## config.mk

```make
export PLATFORM = ihp-sg13g2
export DESIGN_NAME = interp_sweep_ctrl
export DESIGN_NICKNAME = d
export VERILOG_FILES = /design/src/rtl/interp_sweep_ctrl.sv
export SDC_FILE = /design/constraint.sdc
export NUM_CORES = 1
export LEC_CHECK = 0
export ABC_AREA = 0
export BUFFER_PORTS_ARGS = -buffer_cell sg13g2_buf_2
export CAP_MARGIN = 20
export CORE_ASPECT_RATIO = 0.5
export CORE_MARGIN = 20
export CORE_UTILIZATION = 50
export CTS_BUF_LIST = sg13g2_buf_16
export CTS_CLUSTER_DIAMETER = 120
export DETAILED_ROUTE_END_ITERATION = 10
export PLACE_DENSITY_LB_ADDON = 0.08
export SETUP_SLACK_MARGIN = 0.4
export SYNTH_ARGS = -nofsm -noshare
export SYNTH_HDL_FRONTEND = slang
export SYNTH_SLANG_ARGS = --single-unit
export TNS_END_PERCENT = 10
```

## constraint.sdc

```tcl
create_clock -name clk -period 3.3 [get_ports clk]
set_clock_uncertainty 0.1 [all_clocks]
set_input_delay 0.66 -clock clk [delete_from_list [all_inputs] [get_ports clk]]
set_output_delay 0.66 -clock clk [all_outputs]
set_load 0.005 [all_outputs]
```

## src/rtl/interp_sweep_ctrl.sv

```systemverilog
// Sweep sequencer for the LUT-interpolation datapath: steps x through a range,
// captures linear/quadratic/exact results and tracks worst-case error per method.
//
// state   | meaning
// --------+--------------------------------------------------------------
// IDLE    | waiting for start after reset
// WAIT    | x_input applied, counting out datapath latency
// CAPTURE | datapath outputs valid; next edge samples errors and updates maxima
// DONE    | sweep finished; results held until the next accepted start
module interp_sweep_ctrl #(
   parameter int LATENCY = 2
) (
   input  logic       clk,
   input  logic       rst,
   input  logic       start,
   input  logic [7:0] x_start,
   input  logic [7:0] x_end,
   output logic [7:0] x_input,
   input  logic [7:0] y_output_linear,
   input  logic [7:0] y_output_quadratic,
   input  logic [7:0] y_output_exact,
   output logic       busy,
   output logic       done,
   output logic       sample_valid,
   output logic [7:0] sample_x,
   output logic [7:0] err_lin,
   output logic [7:0] err_quad,
   output logic [7:0] max_err_lin,
   output logic [7:0] max_err_quad,
   output logic [7:0] max_x_lin,
   output logic [7:0] max_x_quad
);

   typedef enum logic [1:0] {
      IDLE    = 2'd0,
      WAIT    = 2'd1,
      CAPTURE = 2'd2,
      DONE    = 2'd3
   } state_t;

   localparam logic [3:0] LAT_M1 = 4'(LATENCY - 1);

   state_t     state_q, state_d;
   logic [3:0] cnt_q, cnt_d;
   logic [7:0] x_end_q, x_end_d;
   logic [7:0] x_in_q, x_in_d;
   logic       busy_q, busy_d;
   logic       done_q, done_d;
   logic       sv_q, sv_d;
   logic [7:0] sample_x_q, sample_x_d;
   logic [7:0] err_lin_q, err_lin_d;
   logic [7:0] err_quad_q, err_quad_d;
   logic [7:0] max_lin_q, max_lin_d;
   logic [7:0] max_quad_q, max_quad_d;
   logic [7:0] max_x_lin_q, max_x_lin_d;
   logic [7:0] max_x_quad_q, max_x_quad_d;
   logic [7:0] diff_lin, diff_quad;

   function automatic logic [7:0] abs_diff(input logic [7:0] a, input logic [7:0] b);
      return (a >= b) ? (a - b) : (b - a);
   endfunction

   assign diff_lin  = abs_diff(y_output_linear, y_output_exact);
   assign diff_quad = abs_diff(y_output_quadratic, y_output_exact);

   always_comb begin
      state_d      = state_q;
      cnt_d        = cnt_q;
      x_end_d      = x_end_q;
      x_in_d       = x_in_q;
      busy_d       = busy_q;
      done_d       = done_q;
      sv_d         = 1'b0;
      sample_x_d   = sample_x_q;
      err_lin_d    = err_lin_q;
      err_quad_d   = err_quad_q;
      max_lin_d    = max_lin_q;
      max_quad_d   = max_quad_q;
      max_x_lin_d  = max_x_lin_q;
      max_x_quad_d = max_x_quad_q;

      case (state_q)
         IDLE, DONE: begin
            if (start) begin
               x_end_d      = x_end;
               x_in_d       = x_start;
               cnt_d        = 4'd0;
               max_lin_d    = 8'd0;
               max_quad_d   = 8'd0;
               max_x_lin_d  = 8'd0;
               max_x_quad_d = 8'd0;
               done_d       = 1'b0;
               busy_d       = 1'b1;
               state_d      = WAIT;
            end
         end
         WAIT: begin
            cnt_d = cnt_q + 4'd1;
            if (cnt_q == LAT_M1) state_d = CAPTURE;
         end
         CAPTURE: begin
            sample_x_d = x_in_q;
            err_lin_d  = diff_lin;
            err_quad_d = diff_quad;
            sv_d       = 1'b1;
            // strict compare: on a tie the earlier x is kept
            if (diff_lin > max_lin_q) begin
               max_lin_d   = diff_lin;
               max_x_lin_d = x_in_q;
            end
            if (diff_quad > max_quad_q) begin
               max_quad_d   = diff_quad;
               max_x_quad_d = x_in_q;
            end
            if (x_in_q == x_end_q) begin
               busy_d  = 1'b0;
               done_d  = 1'b1;
               state_d = DONE;
            end else begin
               x_in_d  = x_in_q + 8'd1;
               cnt_d   = 4'd0;
               state_d = WAIT;
            end
         end
         default: state_d = IDLE;
      endcase
   end

   always_ff @(posedge clk) begin
      if (rst) begin
         state_q      <= IDLE;
         cnt_q        <= 4'd0;
         x_end_q      <= 8'd0;
         x_in_q       <= 8'd0;
         busy_q       <= 1'b0;
         done_q       <= 1'b0;
         sv_q         <= 1'b0;
         sample_x_q   <= 8'd0;
         err_lin_q    <= 8'd0;
         err_quad_q   <= 8'd0;
         max_lin_q    <= 8'd0;
         max_quad_q   <= 8'd0;
         max_x_lin_q  <= 8'd0;
         max_x_quad_q <= 8'd0;
      end else begin
         state_q      <= state_d;
         cnt_q        <= cnt_d;
         x_end_q      <= x_end_d;
         x_in_q       <= x_in_d;
         busy_q       <= busy_d;
         done_q       <= done_d;
         sv_q         <= sv_d;
         sample_x_q   <= sample_x_d;
         err_lin_q    <= err_lin_d;
         err_quad_q   <= err_quad_d;
         max_lin_q    <= max_lin_d;
         max_quad_q   <= max_quad_d;
         max_x_lin_q  <= max_x_lin_d;
         max_x_quad_q <= max_x_quad_d;
      end
   end

   assign x_input      = x_in_q;
   assign busy         = busy_q;
   assign done         = done_q;
   assign sample_valid = sv_q;
   assign sample_x     = sample_x_q;
   assign err_lin      = err_lin_q;
   assign err_quad     = err_quad_q;
   assign max_err_lin  = max_lin_q;
   assign max_err_quad = max_quad_q;
   assign max_x_lin    = max_x_lin_q;
   assign max_x_quad   = max_x_quad_q;

endmodule

```

* Word-level counts from Yosys, hierarchy flattened
Cells that the tools add are included.
** Storage, ports and cells
- Output and inout port bits :: 67
- Latch bits :: 0
- Register bits :: 81
- Logic and storage cells :: 73
- Memories :: 0
- Bits in writable memories :: 0
- Bits of input ports :: 43
- ROM bits :: 0
** Operators by class
- Muxes and demuxes :: 28
- Multiply operators :: 0
- Order comparisons :: 4
- Bitwise operators :: 0
- Reductions and logical operators :: 10
- Div/mod/pow operators :: 0
- Shift operators :: 0
- Equal/unequal tests :: 11
- Add/sub/neg operators :: 6
** Operators with widths (count)
- $pmux W8 S2 :: 5
- $mux W8 :: 9
- $sub A8 B8 Y8 :: 4
- $ge A8 B8 Y1 :: 2
- $gt A8 B8 Y1 :: 2
- $ne A2 B2 Y1 const B :: 6
- $pmux W4 S3 :: 1
- $reduce_and A3 Y1 :: 4
- $add A8 B1 Y8 const B :: 1
- $eq A8 B8 Y1 :: 1
- $mux W4 :: 2
- $mux W2 :: 3
- $pmux W2 S3 :: 1
- $reduce_and A2 Y1 :: 3
- $mux W1 :: 5
- $add A4 B1 Y4 const B :: 1
- $eq A2 B2 Y1 const B :: 2
- $eq A4 B1 Y1 const B :: 1
- $pmux W1 S2 :: 2
- $eq A2 B1 Y1 const B :: 1
- $logic_not A2 Y1 :: 1
- $reduce_bool A2 Y1 :: 1
- $reduce_or A2 Y1 :: 1

* Logic depth before layout (Yosys ltp)
Gate-level depths: netlist (run 1).
- Depth after elaboration :: 5
- Gate-level depth with buffers :: 18
- Gate-level depth less buffers :: 13

* Worst setup path after synthesis (run 1)
No wires, ideal clock.
- Path kind :: input to register
- Start :: in y_output_exact[3]
- End :: reg max_x_lin_q[7] (netlist: max_x_lin[7])
- Path slack :: 285 ps
- Data required time :: 3078 ps
- Setup time :: 122 ps
- Stages on the path :: 18
- Arrival :: 2794 ps
- Path buffers :: 5
- Cells stage by stage :: buf_8 -> nand2b_2 -> buf_8 -> nand3_1 -> or4_1 -> a221oi_1 -> buf_8 -> o21ai_1 -> and4_1 -> o21ai_1 -> nand4_1 -> xnor2_1 -> o21ai_1 -> a221oi_1 -> nand2b_2 -> buf_8 -> buf_16 -> mux2_1
** Between the ends
- Longest elaborated chain between the ends :: 5
- Elaborated cells on any way between the ends :: 7
- Those cells by class :: add/sub: 2; order compare: 2; eq/ne: 1; mux: 1; reduce/logical: 1
** Ends and longest elaborated chain
- from (decl) :: RTL line 21 : input logic [7:0] y_output_exact,
- $sub A8 B8 Y8 / $ge A8 B8 Y1 (equally long branches) :: RTL line 60 : return (a >= b) ? (a - b) : (b - a);
- $mux W8 * :: RTL line 60
- $gt A8 B8 Y1 * :: RTL line 107 : if (diff_lin > max_lin_q) begin
- $ne A2 B2 Y1 (no source line) *
- $reduce_and A3 Y1 (no source line) *
- to (signal assigned) :: RTL line 158 : max_x_lin_q <= max_x_lin_d;
- to (decl) :: RTL line 55 : logic [7:0] max_x_lin_q, max_x_lin_d;
Every way passes the cells marked *; elsewhere a longest branch is shown, timed or not.
A chain may end at the register's enable or synchronous reset.

* Final worst setup path (run 1)
- Start :: in y_output_exact[3]
- End :: reg max_lin_q[3] (netlist: max_err_lin[3])
** Between the ends
- Longest elaborated chain between the ends :: 5
- Elaborated cells on any way between the ends :: 9
- Those cells by class :: add/sub: 2; order compare: 2; eq/ne: 1; mux: 3; reduce/logical: 1
** Ends and longest elaborated chain
- $sub A8 B8 Y8 / $ge A8 B8 Y1 (equally long branches) :: RTL line 60
- $mux W8 * :: RTL line 60
- $gt A8 B8 Y1 :: RTL line 107
- $ne A2 B2 Y1 (no source line)
- $reduce_and A3 Y1 (no source line)
- to (signal assigned) :: RTL line 156 : max_lin_q <= max_lin_d;
- to (decl) :: RTL line 53 : logic [7:0] max_lin_q, max_lin_d;
Every way passes the cells marked *; elsewhere a longest branch is shown, timed or not. The select of a mux whose other input is x is not followed.

==> results.toml, run 1 <==
[sta]
finalSetupViolCount = 0
drv_slew = 0
hold_viol_final = 0
rsz0062_at_grt = "true"
drv_fanout = 1
period_needed_ns = 3.05
maxSlewHeadroom = 0.880
fin_crit_sh = 0.923
max_freq_ghz = 0.328
tightest_slew_ns = 0.301

[drt]
wire_per_inst_um = 23.9
detailroute.via_count = 5714
post-route-drc-count = 0
initialDrtViolationCount = 349
wl_mm = 23.7
drtAntennaViolNets = 0
drt_pre_antenna_iters = 5
avgViaCountPerCell = 5.77

[clocking]
h-tree-depth = 4
cts.reportedPaths.clkPinSlew_ns = 0.02
numCtsBuffers = 17
cts.hold.buffers_added = 0
clock-root-buffer = "buf_16"
clk_latency_ns = 0.22
cts_tree = "built"
clockBufferDepth = 2
cts_sinks = 81

[die]
die_h_um = 142
chipWidth_um = 244
start_util = 0.519
rows = 26
core_area_mm2 = 0.0200
n_tap_cell = 0
dieArea_mm2 = 0.0346
io_pins = 110

[yosys]
synth_top_cell_area_share = 0.382
synth_area_leaders = "dfrbpq_1 38%, nor2_1 6.5%, mux2_1 6.1%"
yosys.area.top_type = "dfrbpq_1"
ys_seq_elements = 81
muxShareOfSynthArea = 0.0611
avgSynthCellArea_um2 = 14.2
synth_ff_type = "dfrbpq_1"
synth_xor_area_frac = 0.0531
synth_warnings = 1
yosysSeqAreaShare = 0.382
ys_types = 35
synthCells = 730
netlist_top_cells_count = "93 x nor2_1, 81 x dfrbpq_1, 80 x nand2_1, 62 x a21oi_1, 45 x nor2b_1"
synth_compound_area_frac = 0.141
synth_comb_area_leader = "simple AND/OR/NAND/NOR gates"
synthSimpleGateAreaFrac = 0.293
synth.most_common_cell = "nor2_1"
syn_area_mm2 = 0.0104

[critical_path]
crit_type = "primary input to flop"
worst_setup_path_end_kind = "flop"
worst_r2r_path_depth = 11
r2r_start = "max_err_lin[5]"
reg2reg_to = "max_err_lin[3]"
critPathMaxFanout = 8
cp.arrival_ns = 3.03
r2r_slack_ns = 1.39
cp.required_ns = 3.29
crit_path_start_kind = "primary input"

[hold_path]
holdPathStages = 2
hold_path_class = "flop to flop"
whs_endpoint = "cnt_q[0]"
worstHoldStart = "cnt_q[0]"

[power]
powerDensity_mw_per_mm2 = 224
leakagePower_nw = 496
worst_ir_drop_vdd_v = 0.00365

[global_route]
grt_antenna_before_repair = 0
grt_pass1_wl_mm = 36.1
grt.overflow.total = 0
grt.total_usage = 0.0895
grt_pass1_vias = 5589
grt_max_degree = 17

[final_layout]
final_nets = 1020
final-instance-count-excl-fill = 990
drive_gt1_frac = 0.165
antenna_cells = 0
area_growth_pct = 26.9
multi_input_area_mm2 = 0.00579
n_fill_cell = 1074
post-route-util = 0.659
seq_area_mm2 = 0.00397

[run_status]
run_status = "finished, violations left"
violations = "max-fanout violations"

[place]
hpwl_mm = 18.6
port_buffers = 109
placedCellCount = 921
gp_congestion = 0.511

[flow_run]
drv_cap = 0
-- layout by cell type (no fill, tap or decap), types with 8 or more instances in the layout --
cell	instances
a21oi_1	59
a221oi_1	22
a22oi_1	15
and2_1	23
buf_1	75
buf_16	19
buf_2	117
dfrbpq_1	81
inv_1	48
mux2_1	35
nand2_1	79
nand2b_1	17
nand3_1	14
nand4_1	8
nor2_1	91
nor2b_1	44
nor3_1	11
o21ai_1	37
or2_1	10
tiehi	81
xnor2_1	27
xor2_1	11
-- metal layers --
metal / wire (µm) / up-vias / global-route usage
Metal5: 12 / - / 0
Metal4: 814 / 2 / 0.00234
Metal3: 10300 / 148 / 0.141
Metal2: 12500 / 2583 / 0.225
Metal1: - / 2981 / -
-- how the worst max path moves through the flow --
stage,start,end,slack (ns)
2_1_floorplan,y_output_exact[3],max_x_lin[7],0.34
3_3_place_gp,y_output_exact[4],max_err_quad[1],-0.14
3_5_place_dp,y_output_exact[4],max_err_quad[2],-0.13
4_1_cts,y_output_exact[5],max_err_lin[3],0.40
5_1_grt,y_output_exact[3],max_err_lin[3],0.13
6_report,y_output_exact[3],max_err_lin[3],0.25
-- metrics by stage --
step / instance area [µm²] / hold WS (ns) / total power, W / setup WS [ns] / TNS (ns)
2_1_floorplan: 11000 / 0.165 / 0.00172 / 0.339 / 0
6_report: 13200 / 0.191 / 0.00295 / 0.255 / 0
3_3_place_gp: 11900 / 0.182 / 0.00181 / -0.137 / -1.07
5_1_grt: 13200 / 0.208 / 0.00305 / 0.128 / 0
4_1_cts: 13000 / 0.192 / 0.00294 / 0.397 / 0
3_5_place_dp: 11900 / 0.185 / 0.00181 / -0.132 / -1.06
-- layout make-up --
| class | instances | area share |
|---|---|---|
| clock buffers | 17 | 0.0585 |
| tie cells | 81 | 0.0446 |
| clock inverters | 15 | 0.00619 |
| inverters | 33 | 0.0136 |
| flip-flops and latches | 81 | 0.301 |
| repair buffers | 199 | 0.137 |
| multi-input cells | 564 | 0.439 |
-- state kept, by name (all words and copies together), names as in the netlist --
register,flops
done,1
cnt_q,4
err_lin,8
busy,1
x_end_q,8
x_input,8
sample_x,8
max_x_quad,8
sample_valid,1
err_quad,8
state_q,2
max_x_lin,8
max_err_quad,8
max_err_lin,8
-- cell families (layout without fill, tap and decap cells) --
family	Yosys count	in the layout
XOR/XNOR	38	38
AO/OA/AOI/OAI	143	143
AND/OR/NAND/NOR	348	348
buffers and inverters	84	264
other	1	81
flip-flops	81	81
multiplexers	35	35
-- worst max-delay path, stage by stage --
cell and delay (ns):
buf_4 0.08, nand2b_2 0.10, buf_2 0.08, o21ai_1 0.09, nor4_2 0.22, a221oi_1 0.13
buf_2 0.14, o21ai_1 0.19, buf_1 0.12, buf_1 0.07, buf_1 0.07, nand2_2 0.05
xnor2_1 0.15, nand4_1 0.15, and2_1 0.10, and4_1 0.09, a221oi_1 0.14, nand2b_2 0.15
buf_8 0.10, mux2_1 0.17
-- report_power, final --
group | internal (W) | switching [W]
clock network | 0.000756 | 0.000335
logic | 0.000216 | 0.000256
registers | 0.00137 | 0.0000203
-- timing repair --
| action | 4_1_cts | 5_1_grt |
|---|---|---|
| gates resized for setup | 18 | 10 |
| endpoints found under the setup margin | 31 | 31 |
| setup buffers | 26 | 11 |
| pin swaps | 19 | 26 |
| endpoints found under the hold margin | 0 | 0 |
Power figures use the tool's default switching activity.
==> run 2, diff against run 1 <==
==> constraint.sdc (replaced) <==
create_clock -name clk -period 3.75 [get_ports clk]
set_clock_uncertainty 0.1 [all_clocks]
set_input_delay 0.75 -clock clk [delete_from_list [all_inputs] [get_ports clk]]
set_output_delay 0.75 -clock clk [all_outputs]
set_load 0.005 [all_outputs]
==> results.toml, run 2 (synthesis gave the netlist of run 1 again) <==
[run_status]
run_status = "finished, violations left"
violations = "max-fanout violations"

[drt]
detailroute.via_count = 5550
post-route-drc-count = 0
wl_mm = 23.2
dr_wl_metal3_mm = 10.4
drt_pre_antenna_iters = 4
wire_per_inst_um = 24.0
avgViaCountPerCell = 5.74
drtAntennaViolNets = 0
initialDrtViolationCount = 321
drt-metal2-wl_mm = 12.3
wl_metal4_um = 576

[critical_path]
critPathMaxFanout = 8
worst_setup_path_end_kind = "flop"
cp-startpoint = "y_output_linear[4]"
reg2reg_to = "x_input[1]"
r2r_start = "x_input[1]"
cp.arrival_ns = 3.19
worst_r2r_path_depth = 8
cp.required_ns = 3.74
crit_path_start_kind = "primary input"
r2r_slack_ns = 1.75
crit_type = "primary input to flop"

[sta]
finalSetupViolCount = 0
drv_fanout = 1
period_needed_ns = 3.20
hold_viol_final = 0
fin_crit_sh = 0.852
hold_ws_ns = 0.188
fin_tns_setup_ns = 0
rsz0062_at_grt = "true"
drv_slew = 0
maxSlewHeadroom = 0.746
max_freq_ghz = 0.313
tightest_slew_ns = 0.637

[flow_run]
drv_cap = 0

[die]
n_tap_cell = 0
start_util = 0.519
dieArea_mm2 = 0.0346
rows = 26
io_pins = 110
core_area_mm2 = 0.0200
chipWidth_um = 244
die_h_um = 142

[hold_path]
whs_endpoint = "cnt_q[0]"
holdPathStages = 2
hold_path_class = "flop to flop"
worstHoldStart = "cnt_q[0]"

[clocking]
cts.reportedPaths.clkPinSlew_ns = 0.02
cts_tree = "built"
clockBufferDepth = 2
clk_latency_ns = 0.21
cts.hold.buffers_added = 0
cts_sinks = 81
clock-root-buffer = "buf_16"
numCtsBuffers = 17
h-tree-depth = 4

[global_route]
grt.total_usage = 0.0877
grt_pass1_vias = 5505
grt_antenna_before_repair = 0
grt.overflow.total = 0
grt_max_degree = 17
grt_pass1_wl_mm = 35.4

[power]
leakagePower_nw = 512
worst_ir_drop_vdd_v = 0.00243
powerDensity_mw_per_mm2 = 201

[final_layout]
antenna_cells = 0
area_growth_pct = 24.1
final_nets = 997
most-common-layout-cells = "117 x buf_2, 90 x nor2_1, 81 x dfrbpq_1, 81 x tiehi, 80 x nand2_1"
seq_area_mm2 = 0.00397
n_fill_cell = 1072
final_common_cell = "buf_2"
drive_gt1_frac = 0.163
multi_input_area_mm2 = 0.00576

[place]
port_buffers = 109
hpwl_mm = 18.3
gp_congestion = 0.499
## run 2: cell types whose count changed in the layout (fill, tap and decap cells not counted), sizes merged
| cell | delta |
|---|---|
| buf | -23 |
## run 2: cell type report
cell class | instances | area share
multi-input combinational | 564 | 0.447
sequential | 81 | 0.308
timing repair buffer | 176 | 0.120
clock buffer | 17 | 0.0598
tie | 81 | 0.0456
inverter | 33 | 0.0139
clock inverter | 15 | 0.00633
## run 2: through the flow
step	cells	util	instance area [µm²]	total power, W	worst slack [ns]
4_1_cts	942	0.629	12600	0.00256	0.419
3_5_place_dp	910	0.587	11700	0.00159	0.177
5_1_grt	967	0.645	12900	0.00267	0.303
3_3_place_gp	910	0.587	11700	0.00158	0.291
2_1_floorplan	810	-	11000	0.00151	0.645
6_report	967	0.645	12900	0.00259	0.553
## run 2: routing by layer
layer,global-route usage,part of all wire,vias up
Metal1,-,-,2931
Metal2,0.215,0.53,2512
Metal3,0.143,0.45,107
Metal4,0.00117,0.025,0
Metal5,0,0,-
## run 2: worst max path at each step
stage | slack (ns) | end
2_1_floorplan | 0.64 | max_x_lin[7]
3_3_place_gp | 0.29 | max_err_quad[1]
3_5_place_dp | 0.18 | max_x_lin[6]
4_1_cts | 0.42 | max_x_lin[6]
5_1_grt | 0.30 | max_x_lin[6]
6_report | 0.55 | max_x_lin[6]
## run 2: where the power goes
group	internal [W]	switching [W]
sequential	0.00120	0.0000178
combinational	0.000173	0.000220
clock	0.000666	0.000303
## run 2: worst max-delay path: stages
cell      delay (ns)
buf_2           0.08
xnor2_1         0.12
nand3_1         0.12
or4_1           0.26
a221oi_1        0.24
buf_2           0.18
o21ai_1         0.13
nand3_1         0.12
and4_2          0.22
nor4_1          0.06
o21ai_1         0.10
nand3b_1        0.16
a221oi_1        0.19
nand2b_2        0.18
buf_8           0.12
mux2_1          0.16
## run 2: timing repair
action,4_1_cts,5_1_grt
setup buffers,0,25
gates resized for setup,1,20
pin swaps,0,25
endpoints found under the setup margin,1,29
==> run 3, diff against run 2 <==
--- a/config.mk
+++ b/config.mk
@@ -8,9 +8,11 @@
 export ABC_AREA = 0
 export BUFFER_PORTS_ARGS = -buffer_cell sg13g2_buf_2
 export CAP_MARGIN = 20
+export CELL_PAD_IN_SITES_DETAIL_PLACEMENT = 0
+export CELL_PAD_IN_SITES_GLOBAL_PLACEMENT = 2
 export CORE_ASPECT_RATIO = 0.5
 export CORE_MARGIN = 20
-export CORE_UTILIZATION = 50
+export CORE_UTILIZATION = 39
 export CTS_BUF_LIST = sg13g2_buf_16
 export CTS_CLUSTER_DIAMETER = 120
 export DETAILED_ROUTE_END_ITERATION = 10
==> results.toml, run 3 (synthesis gave the netlist of run 1 again) <==
[run_status]
run_status = "finished, violations left"
violations = "max-fanout violations"

[place]
place_ws_ns = 0.169
hpwl_mm = 19.3
port_buffers = 109
gp_congestion = 0.487

[critical_path]
crit_path_start_kind = "primary input"
cp.required_ns = 3.75
critPathMaxFanout = 8
worst_setup_path_end_kind = "flop"
r2r_start = "max_err_lin[5]"
reg2reg_to = "max_x_lin[4]"
worst_r2r_path_depth = 11
crit_type = "primary input to flop"
cp.arrival_ns = 3.25
r2r_slack_ns = 1.74

[die]
n_tap_cell = 0
core_area_mm2 = 0.0253
die_h_um = 155
rows = 29
io_pins = 110
start_util = 0.411
dieArea_mm2 = 0.0421
chipWidth_um = 271

[drt]
drtAntennaViolNets = 0
avgViaCountPerCell = 5.53
post-route-drc-count = 0
wl_metal4_um = 192
drt_pre_antenna_iters = 4
initialDrtViolationCount = 178
wl_mm = 23.6
drt-metal2-wl_mm = 12.9
wire_per_inst_um = 24.3
dr_wl_metal3_mm = 10.6
detailroute.via_count = 5365

[power]
powerDensity_mw_per_mm2 = 200
p_seq_frac = 0.476
p_clk_frac = 0.374
p_comb_frac = 0.150
sw_frac_of_total = 0.206
p_sw_w = 0.000529
worst_ir_drop_vdd_v = 0.00413
intPower_w = 0.00204
leakagePower_nw = 826
p_total_w = 0.00257

[hold_path]
holdPathStages = 2
hold_path_class = "flop to flop"
worstHoldStart = "cnt_q[0]"
whs_endpoint = "cnt_q[0]"

[global_route]
grt_antenna_before_repair = 0
grt_pass1_wl_mm = 36.6
grt_max_degree = 17
grt.overflow.total = 0
grt_pass1_vias = 5607
grt.total_usage = 0.0745

[sta]
tightest_slew_ns = 0.678
fin_ws_ns = 0.493
finalSetupViolCount = 0
period_needed_ns = 3.26
fin_crit_sh = 0.868
rsz0062_at_grt = "false"
maxSlewHeadroom = 0.729
max_freq_ghz = 0.307
drv_fanout = 1
drv_slew = 0
hold_viol_final = 0
fin_tns_setup_ns = 0

[final_layout]
most-common-layout-cells = "113 x buf_2, 92 x nor2_1, 81 x dfrbpq_1, 81 x tiehi, 80 x nand2_1"
n_fill_cell = 1569
final_common_cell = "buf_2"
drive_gt1_frac = 0.151
antenna_cells = 0
area_growth_pct = 23.6
final_nets = 1000

[clocking]
cts.reportedPaths.clkPinSlew_ns = 0.02
h-tree-depth = 4
cts_sinks = 81
numCtsBuffers = 17
clockBufferDepth = 2
clk_latency_ns = 0.22
cts_tree = "built"
clock-root-buffer = "buf_16"

[flow_run]
drv_cap = 0
-- run 3: final cells by class --
type / instances / area, µm² / area share
Sequential cell: 81 / 3970 / 0.309
Clock buffer: 17 / 771 / 0.0601
Timing Repair Buffer: 179 / 1530 / 0.120
Multi-Input combinational cell: 564 / 5720 / 0.445
Tie cell: 81 / 588 / 0.0458
Inverter: 33 / 180 / 0.0140
Clock inverter: 15 / 81.6 / 0.00636
-- run 3: timing repair --
item	4_1_cts	5_1_grt
hold buffers	0	0
resized for setup	0	8
setup buffers	0	22
endpoints found under the setup margin	0	31
-- run 3: power groups by stage --
stage	Combinational, W	Clock, W	Sequential (W)
detailed placement	0.000367	0	0.00123
global placement	0.000366	0	0.00123
finish	0.000386	0.000961	0.00122
CTS	0.000368	0.000976	0.00122
global route	0.000430	0.00101	0.00122
floorplan	0.000285	0	0.00122
-- run 3: worst max-delay path: stages --
cell	delay (ns)
buf_2	0.11
xnor2_1	0.13
nand3_1	0.13
or4_1	0.29
a221oi_1	0.20
buf_2	0.15
buf_1	0.10
o21ai_1	0.13
and4_1	0.13
nor4_2	0.21
nand4_1	0.16
and2_1	0.10
and4_1	0.08
a221oi_1	0.14
nand2b_2	0.17
buf_8	0.12
mux2_1	0.16
-- run 3: how the worst max path moves through the flow --
stage                               end  depth (start not counted)               from  slack (ns)
after floorplan            max_x_lin[7]                         18  y_output_exact[3]        0.64
after global placement    max_x_quad[0]                         15  y_output_exact[0]        0.20
after detailed placement   max_x_lin[4]                         17  y_output_exact[4]        0.17
after CTS                  max_x_lin[4]                         17  y_output_exact[4]        0.40
after global routing       max_x_lin[7]                         17  y_output_exact[3]        0.38
final                      max_x_lin[4]                         17  y_output_exact[4]        0.49
-- run 3: layer usage --
layer	GRT usage	share of wire	up-vias
Metal1	-	-	2942
Metal2	0.182	0.54	2382
Metal3	0.123	0.45	41
Metal4	0	0.0081	0
Metal5	0	0	-
-- run 3: per-stage QoR --
step	instance area, µm²	instances	util	hold slack [ns]
after floorplan	11000	810	-	0.165
after global placement	11800	916	0.467	0.187
after detailed placement	11800	916	0.467	0.183
after CTS	12600	948	0.501	0.190
after global routing	12800	970	0.508	0.212
final	12800	970	0.508	0.193
